File: config.mk
export PLATFORM = asap7
export DESIGN_NAME = piso_tx4_flat
export DESIGN_NICKNAME = d
export VERILOG_FILES = /design/src/rtl/piso_tx4_if.sv /design/src/rtl/piso_tx4.sv /design/src/flat_wrapper.sv
export SDC_FILE = /design/constraint.sdc
export NUM_CORES = 1
export LEC_CHECK = 0
export BUFFER_PORTS_ARGS = -buffer_cell BUFx4_ASAP7_75t_R
export CAP_MARGIN = 30
export CORE_AREA = 0.8 0.8 4.9 5.1
export CORNER = BC
export CTS_BUF_LIST = BUFx8_ASAP7_75t_R
export DETAILED_ROUTE_END_ITERATION = 6
export DIE_AREA = 0 0 5.7 5.9
export PLACE_DENSITY_LB_ADDON = 0.3
export REMOVE_ABC_BUFFERS = 1
export SLEW_MARGIN = 20
export SYNTH_ARGS = -nofsm -noshare
export SYNTH_HDL_FRONTEND = slang
export SYNTH_SLANG_ARGS = --single-unit
File: constraint.sdc
# times in ps, capacitances in fF
create_clock -name C -period 160 [get_ports C]
set_input_delay 32 -clock C [delete_from_list [all_inputs] [get_ports C]]
set_output_delay 32 -clock C [all_outputs]
set_load 0.5 [all_outputs]
File: src/rtl/piso_tx4_if.sv
// Parallel-word load / serial-out bus between a word source and the piso_tx4 transmitter.
interface piso_tx4_if #(
    parameter int unsigned WIDTH = 4
);
    logic [WIDTH-1:0] D;
    logic             LOAD;
    logic             O;
    logic             BUSY;
    logic             DONE;

    modport master (
        output D,
        output LOAD,
        input  O,
        input  BUSY,
        input  DONE
    );

    modport slave (
        input  D,
        input  LOAD,
        output O,
        output BUSY,
        output DONE
    );
endinterface

File: src/rtl/piso_tx4.sv
// Parallel-in/serial-out transmitter: emits a WIDTH-bit word LSB-first on falling edges of C,
// with back-to-back reload on the completing edge and a one-period DONE pulse.
module piso_tx4 #(
    parameter int unsigned WIDTH = 4
) (
    input  logic         C,
    input  logic         nCLR,
    piso_tx4_if.slave    bus
);

    localparam int unsigned CNT_W = $clog2(WIDTH);
    localparam logic [CNT_W-1:0] LAST_BIT = CNT_W'(WIDTH - 1);

    typedef enum logic {
        IDLE,
        SHIFT
    } stateT;

    stateT            state;
    stateT            stateNext;
    logic [WIDTH-1:0] sreg;
    logic [WIDTH-1:0] sregNext;
    logic [CNT_W-1:0] cnt;
    logic [CNT_W-1:0] cntNext;
    logic             oReg;
    logic             oNext;
    logic             busyReg;
    logic             busyNext;
    logic             doneReg;
    logic             doneNext;

    // All state moves on the falling edge of C; nCLR clears everything at once.
    always_ff @(negedge C or negedge nCLR) begin
        if (!nCLR) begin
            state   <= IDLE;
            sreg    <= '0;
            cnt     <= '0;
            oReg    <= 1'b0;
            busyReg <= 1'b0;
            doneReg <= 1'b0;
        end else begin
            state   <= stateNext;
            sreg    <= sregNext;
            cnt     <= cntNext;
            oReg    <= oNext;
            busyReg <= busyNext;
            doneReg <= doneNext;
        end
    end

    // Next-state and next-output logic; DONE is a pulse so it defaults low.
    always_comb begin
        stateNext = state;
        sregNext  = sreg;
        cntNext   = cnt;
        oNext     = oReg;
        busyNext  = busyReg;
        doneNext  = 1'b0;

        case (state)
            IDLE: begin
                oNext    = 1'b0;
                busyNext = 1'b0;
                if (bus.LOAD) begin
                    stateNext = SHIFT;
                    sregNext  = bus.D;
                    oNext     = bus.D[0];
                    cntNext   = '0;
                    busyNext  = 1'b1;
                end
            end

            SHIFT: begin
                if (cnt == LAST_BIT) begin
                    // Last bit's slot ends here: pulse DONE and either chain the next word or stop.
                    doneNext = 1'b1;
                    if (bus.LOAD) begin
                        sregNext = bus.D;
                        oNext    = bus.D[0];
                        cntNext  = '0;
                        busyNext = 1'b1;
                    end else begin
                        stateNext = IDLE;
                        sregNext  = '0;
                        cntNext   = '0;
                        oNext     = 1'b0;
                        busyNext  = 1'b0;
                    end
                end else begin
                    // Present the next bit; LOAD is ignored mid-word.
                    sregNext = sreg >> 1;
                    cntNext  = cnt + CNT_W'(1);
                    oNext    = sreg[1];
                end
            end

            default: begin
                stateNext = IDLE;
            end
        endcase
    end

    assign bus.O    = oReg;
    assign bus.BUSY = busyReg;
    assign bus.DONE = doneReg;

endmodule

File: src/flat_wrapper.sv
// flat-port wrapper written by rule: the top's interface ports become plain ports
module piso_tx4_flat 
#(
    parameter int unsigned WIDTH = 4
)
  (C, nCLR, bus_D, bus_LOAD, bus_O, bus_BUSY, bus_DONE);
  piso_tx4_if #(.WIDTH(WIDTH)) bus_i ();
  input  logic C;
  input  logic nCLR;
  input wire logic [$bits(bus_i.D)-1:0] bus_D;
  input wire logic [$bits(bus_i.LOAD)-1:0] bus_LOAD;
  output wire logic [$bits(bus_i.O)-1:0] bus_O;
  output wire logic [$bits(bus_i.BUSY)-1:0] bus_BUSY;
  output wire logic [$bits(bus_i.DONE)-1:0] bus_DONE;
  assign bus_i.D = bus_D;
  assign bus_i.LOAD = bus_LOAD;
  assign bus_O = bus_i.O;
  assign bus_BUSY = bus_i.BUSY;
  assign bus_DONE = bus_i.DONE;
  piso_tx4 #(.WIDTH(WIDTH)) u_core (.C(C), .nCLR(nCLR), .bus(bus_i));
endmodule
==> qor.csv, run 1 <==
metric,value,unit
status,"finished, violations left",
violations,setup timing,
synth.area.top_cells,"DFFASRHQNx1 57%, INVx1 7.3%, AO222x2 5.8%, OA31x2 3.6%, OA21x2 3.4%",
cp_slowest_cell,DFFASRHQNx1,
fillCellCount,92,
numCtsBuffers,3,
viasPerCell,4.54,
grt_max_degree,10,
clk_pin_slew,6,ps
m3_usage,8.68,%
drc,0,
power,514,µW
grt_pass1_vias,499,
cts-hold-fix-buffers,0,
syn_area_per_cell,0.158,µm²
cp.arrival,182,ps
antenna_left,0,
row_count,15,
top_usage_layer,M3,
finalHoldViolations,0,
yosysSeqAreaShare,56.7,%
cts_sinks,9,
critical_path_buf_inv_count,2,
placed_area,8.14,µm²
ys_types,17,
die_h,5.90,µm
peakVddDrop,0.0125,V
num_io_pins,10,
clk_latency,40,ps
grt_first_pass_wirelength,191,µm
worstPathCellList,INVx1 > BUFx4f,
most-common-layout-cells,"19 x INVx1, 9 x DFFASRHQNx1, 9 x TIEHIx1",
maxSlewViolCount,0,
vias,449,
final_area,9.27,µm²
cts_tree,done,
startpoint_type,register,
nets,77,
yosys.area.top_type_share,56.7,%
relSlewSlack,82.5,%
wirelength,106,µm
p_per_area,55400,nW/µm²
root_buffer,BUFx8,
path_max_fanout,2,
insertedDiodeCount,0,
finalSetupViolations,3,
worst_ep_required_time,128,ps
syn_area,6.02,µm²
wl_per_cell,1.07,µm
die-area,33.6,µm²
path_delay_family,flip-flops,
final_common_cell,INVx1,
ys_warn_count,1,
drt_first_pass_iters,2,
hold_class,reg2reg,
htreeDepth,1,
grt_overflow_total,0,
die_w,5.70,µm
critPathKind,reg2out,
maxCapViolCount,0,
rsz0062_at_grt,true,
start_util,36.7,%
drt_iter0_drc,7,
grtUsageTotal,4.57,%
skew,2.23,ps
areaGrowthSynthToFinish,54.0,%
drive_gt1_share,36.2,%
hpwl,70.8,µm
core_area,16.4,µm²
postSynthCellCount,38,
max_stage_delay,37,ps
io_buffer_count,9,
use_m4,3.45,%
p_leak,4.23,nW
clock_path_buffers,2,
use_m2,7.85,%
setup_tns,-153,ps
end_kind,output pin,
synth_area_leader_cell,DFFASRHQNx1,
ys_ff_latch,9,
worst_pin_slew,56.0,ps
layout_setup_ws,-53.9,ps
finalWeightedCongestion,0.473,
kinds of logic after synthesis:
kind of cell	share of synthesized area, %
AOI/OAI and AO/OA	21.5
and+or+nand+nor	11.9
other	0.726
DFF	56.7
buffers and inverters	9.20
cells in the mapped netlist:
master and count:
INVx1 10, OA21x2 2, NOR2x2 1, AO21x1 2, OR2x2 1, AND2x2 1
OAI21x1 1, OR3x4 1, NOR2x1 2, BUFx4f 1, DFFASRHQNx1 9, OR3x1 1
OA31x2 1, OA211x2 1, AO32x1 1, AO222x2 2, TIEHIx1 1
final cells by class:
type / instances / area [µm²] / share of cell area [%]
Tap cell: 30 / 0.875 / 9.43
Clock inverter: 10 / 0.437 / 4.72
Clock buffer: 3 / 0.525 / 5.66
Multi-Input combinational cell: 17 / 2.01 / 21.7
Timing Repair Buffer: 12 / 1.22 / 13.2
Sequential cell: 9 / 3.41 / 36.8
Tie cell: 9 / 0.394 / 4.25
Inverter: 9 / 0.394 / 4.25
metal layers:
layer  vias up  routed length, µm
M2         235                 38
M6           0                  0
M1         176                  -
M3          28                 48
M5           0                  7
M7           -                  0
M4          10                 11
registers in the layout (all words and copies together), names as in the netlist:
register / cells
u_core.sreg: 3
u_core.cnt: 2
u_core.bus.BUSY: 1
u_core.bus.DONE: 1
u_core.bus.O: 1
u_core.state: 1
report_power, final:
part / leakage [nW] / switching [mW] / internal (mW)
logic: 2.59 / 0.0709 / 0.114
clock network: 0.620 / 0.0581 / 0.0986
registers: 1.02 / 0.0370 / 0.135
total: 4.23 / 0.166 / 0.348
tightest hold or removal path, cell delays in order (launching register included):
cell,delay [ps]
DFFASRHQNx1,37
INVx1,8
AO21x1,15
final timing paths:
check,start,endpoint,slack [ps],cells after the start
worst max-delay path,u_core.bus.BUSY,bus_BUSY,-54,2
worst min-delay path,u_core.sreg[1],u_core.bus.O,48,2
worst max register to register,u_core.cnt[1],u_core.sreg[2],25,3
worst min register to register,u_core.sreg[1],u_core.bus.O,48,2
max in group asynchronous,nCLR,u_core.sreg[3],76,1
min in group asynchronous,nCLR,u_core.cnt[0],74,1
repair_timing:
action	CTS	global route
setup buffers	1	1
resized for setup	3	0
setup endpoints to repair	3	3
stage by stage:
step | hold slack [ps] | instances | worst slack, ps | util [%]
3_5_place_dp | 48.5 | 85 | -32.2 | 49.6
6_report | 48.0 | 99 | -53.9 | 56.5
2_1_floorplan | 46.7 | 45 | -9.95 | -
5_1_grt | 49.4 | 99 | -59.5 | 56.5
3_3_place_gp | 48.6 | 85 | -31.4 | 49.6
4_1_cts | 48.3 | 98 | -52.6 | 56.0
(Power assumes the default switching activity.)
==> inputs of run 2 (changes only) <==
--- a/config.mk
+++ b/config.mk
@@ -5,6 +5,7 @@
 export SDC_FILE = /design/constraint.sdc
 export NUM_CORES = 1
 export LEC_CHECK = 0
+export ABC_AREA = 1
 export BUFFER_PORTS_ARGS = -buffer_cell BUFx4_ASAP7_75t_R
 export CAP_MARGIN = 30
 export CORE_AREA = 0.8 0.8 4.9 5.1
==> qor.csv, run 2 <==
metric,value,unit
async_flop_share,100,%
die_h,5.90,µm
hold_class,reg2reg,
critPathKind,reg2out,
fillCellCount,103,
grt_overflow_total,0,
synthSimpleGateAreaFrac,19.7,%
cts-hold-fix-buffers,0,
vias,474,
m2Wirelength,43,µm
postSynthCellCount,46,
ys_top_cells_by_count,"9 x DFFASRHQNx1, 8 x INVx1, 5 x AOI21x1, 4 x AND3x1",
syn_area_per_cell,0.147,µm²
insertedDiodeCount,0,
most-common-layout-cells,"16 x INVx1, 9 x DFFASRHQNx1, 9 x TIEHIx1",
nets,89,
wirelength,117,µm
row_count,15,
finalHoldViolations,0,
syn_area,6.75,µm²
synth.area.top_cells,"DFFASRHQNx1 51%, AOI21x1 8.6%, AND3x1 5.2%, INVx1 5.2%, AO21x1 3.9%",
clock_path_buffers,2,
hpwl,88,µm
yosysSeqAreaShare,50.5,%
drc,0,
synth_comb_area_leader,simple AND/OR/NAND/NOR gates,
finalSetupViolations,3,
antenna_left,0,
synth_compound_area_share,18.1,%
startpoint_type,register,
grt_pass1_vias,528,
yosys.cell_count.top_type,DFFASRHQNx1,
p_leak,4.86,nW
final_common_cell,INVx1,
skew,1.40,ps
rsz0062_at_grt,true,
yosys.area.top_type_share,50.5,%
worst_ep_required_time,128,ps
post_synth_fa_ha_maj_area_fraction,0,%
die-area,33.6,µm²
grt_max_degree,10,
core_area,16.4,µm²
synthFlopType,DFFASRHQNx1,
regMostFlops,u_core.sreg,
maxSlewViolCount,0,
num_io_pins,10,
grtUsageTotal,5.28,%
cts_tree,done,
layout_setup_ws,-52.4,ps
htreeDepth,1,
die_w,5.70,µm
drt_first_pass_iters,2,
ys_types,18,
placed_area,9.27,µm²
drive_gt1_share,33.3,%
dr_wl_m3,59,µm
io_buffer_count,9,
final_area,10.4,µm²
drt_iter0_drc,1,
clk_pin_slew,7,ps
utilization,63.4,%
cts_sinks,9,
finalWeightedCongestion,0.482,
synth_area_leader_cell,DFFASRHQNx1,
violations,setup timing,
ys_warn_count,1,
whs_path_depth,2,
areaGrowthSynthToFinish,54.0,%
maxCapViolCount,0,
grt_first_pass_wirelength,205,µm
numCtsBuffers,3,
reg2regPathDepth,5,
wl_per_cell,1.05,µm
start_util,41.2,%
worst_pin_slew,55.1,ps
peakVddDrop,0.00997,V
end_kind,output pin,
status,"finished, violations left",
reg.largest.list,"u_core.sreg (3), u_core.cnt (2)",
path_max_fanout,2,
largest_reg_flops,3,
root_buffer,BUFx8,
clk_latency,39,ps
wl_m4,10,µm
viasPerCell,4.27,
ys_ff_latch,9,
synth-xor-area-share,0,%
cp.arrival,180,ps
relSlewSlack,82.8,%
p_per_area,53200,nW/µm²
run 2: repair_timing:
item,4_1_cts,5_1_grt
resized for setup,5,0
pin swaps,0,0
setup buffers,1,0
setup endpoints to repair,6,3
run 2: cell type report:
| cell class | instances | area, µm² | area share [%] |
|---|---|---|---|
| Tie cell | 9 | 0.394 | 3.79 |
| Clock buffer | 3 | 0.525 | 5.05 |
| Inverter | 10 | 0.569 | 5.47 |
| Timing Repair Buffer | 16 | 1.57 | 15.1 |
| Multi-Input combinational cell | 24 | 2.61 | 25.1 |
| Sequential cell | 9 | 3.41 | 32.8 |
| Tap cell | 30 | 0.875 | 8.42 |
| Clock inverter | 10 | 0.437 | 4.21 |
run 2: through the flow:
step	setup slack, ps	instances	hold slack (ps)	power [mW]	TNS [ps]
after global routing	-57.3	111	50.1	0.581	-167
after floorplan	-19.3	53	45.3	0.334	-86.1
final	-52.4	111	49.1	0.553	-155
after CTS	-53.7	111	49.8	0.558	-156
after global placement	-40.2	98	51.0	0.404	-318
after detailed placement	-41.0	98	51.0	0.406	-323
run 2: critical path, cell delays in order (launching register included):
cell,delay [ps]
DFFASRHQNx1,37
INVx1,11
BUFx4f,13
run 2: kinds of logic (layout without fill, tap and decap cells):
family,after synthesis,in the layout
compound gates,11,11
buf+inv,12,39
flops,9,9
other cells,1,9
simple gates,13,13
run 2: worst paths after layout:
path / start / end / slack, ps
worst max-delay path: u_core.bus.BUSY / bus_BUSY / -52
worst min-delay path: u_core.sreg[1] / u_core.bus.O / 49
worst max register to register: u_core.cnt[1] / u_core.bus.O / 22
worst min register to register: u_core.sreg[1] / u_core.bus.O / 49
max in group asynchronous: nCLR / u_core.sreg[3] / 76
min in group asynchronous: nCLR / u_core.bus.DONE / 73
run 2: where the power goes:
part | total, mW | leakage (nW) | internal [mW] | switching [mW]
Clock | 0.157 | 0.620 | 0.0986 | 0.0581
Sequential | 0.159 | 1.02 | 0.135 | 0.0238
Combinational | 0.238 | 3.22 | 0.113 | 0.124
run 2: routing by layer:
layer  track usage, %  part of all wire [%]  vias to the layer above
M4               4.68                   8.5                       10
M1                  -                     -                      202
M5               3.15                   2.6                        0
M6                  0                     0                        0
M3               10.3                    50                       19
M7                  0                     0                        -
M2               8.19                    37                      243
==> inputs of run 3 (changes only) <==
--- a/config.mk
+++ b/config.mk
@@ -13,7 +13,7 @@
 export CTS_BUF_LIST = BUFx8_ASAP7_75t_R
 export DETAILED_ROUTE_END_ITERATION = 6
 export DIE_AREA = 0 0 5.7 5.9
-export PLACE_DENSITY_LB_ADDON = 0.3
+export PLACE_DENSITY = 0.7
 export REMOVE_ABC_BUFFERS = 1
 export SLEW_MARGIN = 20
 export SYNTH_ARGS = -nofsm -noshare
==> qor.csv, run 3 (synthesized netlist as in run 2, its figures left out) <==
metric,value,unit
layout_setup_ws,-54.5,ps
p_per_area,53600,nW/µm²
maxCapViolCount,0,
htreeDepth,1,
cts_tree,done,
antenna_left,0,
vias,503,
violations,setup timing,
numCtsBuffers,3,
switching_power,207,µW
hpwl,87.2,µm
cts_sinks,9,
grt_max_degree,10,
combPwrFrac,43.1,%
grt_first_pass_wirelength,206,µm
clockPowerShare,28.3,%
reg2regPathDepth,5,
largest_reg_flops,3,
viasPerCell,4.53,
clock_path_buffers,2,
rsz0062_at_grt,true,
worst_pin_slew,54.2,ps
utilization,63.0,%
die_h,5.90,µm
most-common-layout-cells,"16 x INVx1, 9 x DFFASRHQNx1, 9 x TIEHIx1",
maxSlewViolCount,0,
regMostFlops,u_core.sreg,
timing.rr.end,u_core.bus.O,
end_kind,output pin,
drt_iter0_drc,19,
io_buffer_count,9,
core_area,16.4,µm²
grt_pass1_vias,557,
nets,89,
power,554,µW
finalSetupViolations,3,
drt_first_pass_iters,2,
crit_path_end,bus_BUSY,
finalWeightedCongestion,0.472,
peakVddDrop,0.0118,V
grtUsageTotal,5.01,%
critPathKind,reg2out,
path_max_fanout,2,
die-area,33.6,µm²
start_util,41.2,%
num_io_pins,10,
p_seq_share,28.6,%
cp.arrival,183,ps
finalHoldViolations,0,
p_leak,4.83,nW
startpoint_type,register,
areaGrowthSynthToFinish,53.1,%
status,"finished, violations left",
grt_overflow_total,0,
skew,1.57,ps
row_count,15,
clk_latency,40,ps
clk_pin_slew,7,ps
hold_class,reg2reg,
reg.largest.list,"u_core.sreg (3), u_core.cnt (2)",
insertedDiodeCount,0,
p_int,347,µW
root_buffer,BUFx8,
drive_gt1_share,32.1,%
relSlewSlack,83.1,%
worst_ep_required_time,128,ps
wl_per_cell,1.00,µm
timing.hold.ws,49.1,ps
final_common_cell,INVx1,
r2r-start,u_core.cnt[1],
crit_path_start,u_core.bus.BUSY,
regToRegSetupSlack,19,ps
wirelength,111,µm
die_w,5.70,µm
netSwitchingFraction,37.4,%
drc,0,
==> run 3: worst min path at each step <==
stage	to	cells past startpoint	start	slack, ps
after global placement	u_core.bus.O	2	u_core.sreg[1]	50
after floorplan	u_core.cnt[1]	1	u_core.cnt[0]	45
final	u_core.bus.O	2	u_core.sreg[1]	49
after detailed placement	u_core.bus.O	2	u_core.sreg[1]	50
after CTS	u_core.bus.O	2	u_core.sreg[1]	49
after global routing	u_core.bus.O	2	u_core.sreg[1]	51
==> run 3: metrics by stage <==
stage / cells / setup TNS, ps / cell area [µm²] / setup WS, ps
after floorplan: 53 / -86.1 / 6.95 / -19.3
after global placement: 98 / -318 / 9.27 / -39.2
after detailed placement: 98 / -323 / 9.27 / -40.3
after CTS: 111 / -156 / 10.3 / -55.2
after global routing: 111 / -165 / 10.3 / -59.7
final: 111 / -155 / 10.3 / -54.5
==> run 3: final cells by class <==
cell class	count	area [µm²]
timing repair buffer	16	1.57
fill	99	6.07
tap	30	0.875
clock buffer	3	0.525
clock inverter	10	0.437
inverter	10	0.569
multi-input combinational	24	2.55
sequential	9	3.41
tie	9	0.394
==> run 3: power by group through the flow <==
stage          Sequential [mW]  Clock, mW  Combinational (mW)
2_1_floorplan            0.171     0.0186               0.144
3_3_place_gp             0.159     0.0186               0.226
3_5_place_dp             0.160     0.0186               0.228
4_1_cts                  0.159      0.158               0.240
5_1_grt                  0.161      0.167               0.250
6_report                 0.159      0.156               0.239
==> run 3: repair_timing <==
item,4_1_cts,5_1_grt
endpoints found under the setup margin,5,3
hold buffers,0,0
setup buffers,1,0
resized for setup,4,0
==> run 3: critical path: stages (launching register included) <==
cell and delay [ps]:
DFFASRHQNx1 38, INVx1 11, BUFx4f 13
==> run 3: per-layer routing <==
layer  up-vias  track usage, %  wire length, µm
M1         202               -                -
M2         254            8.30               38
M3          30            9.07               52
M4          17            3.82               12
M5           0            3.94                8
M6           0               0                0
M7           -               0                0
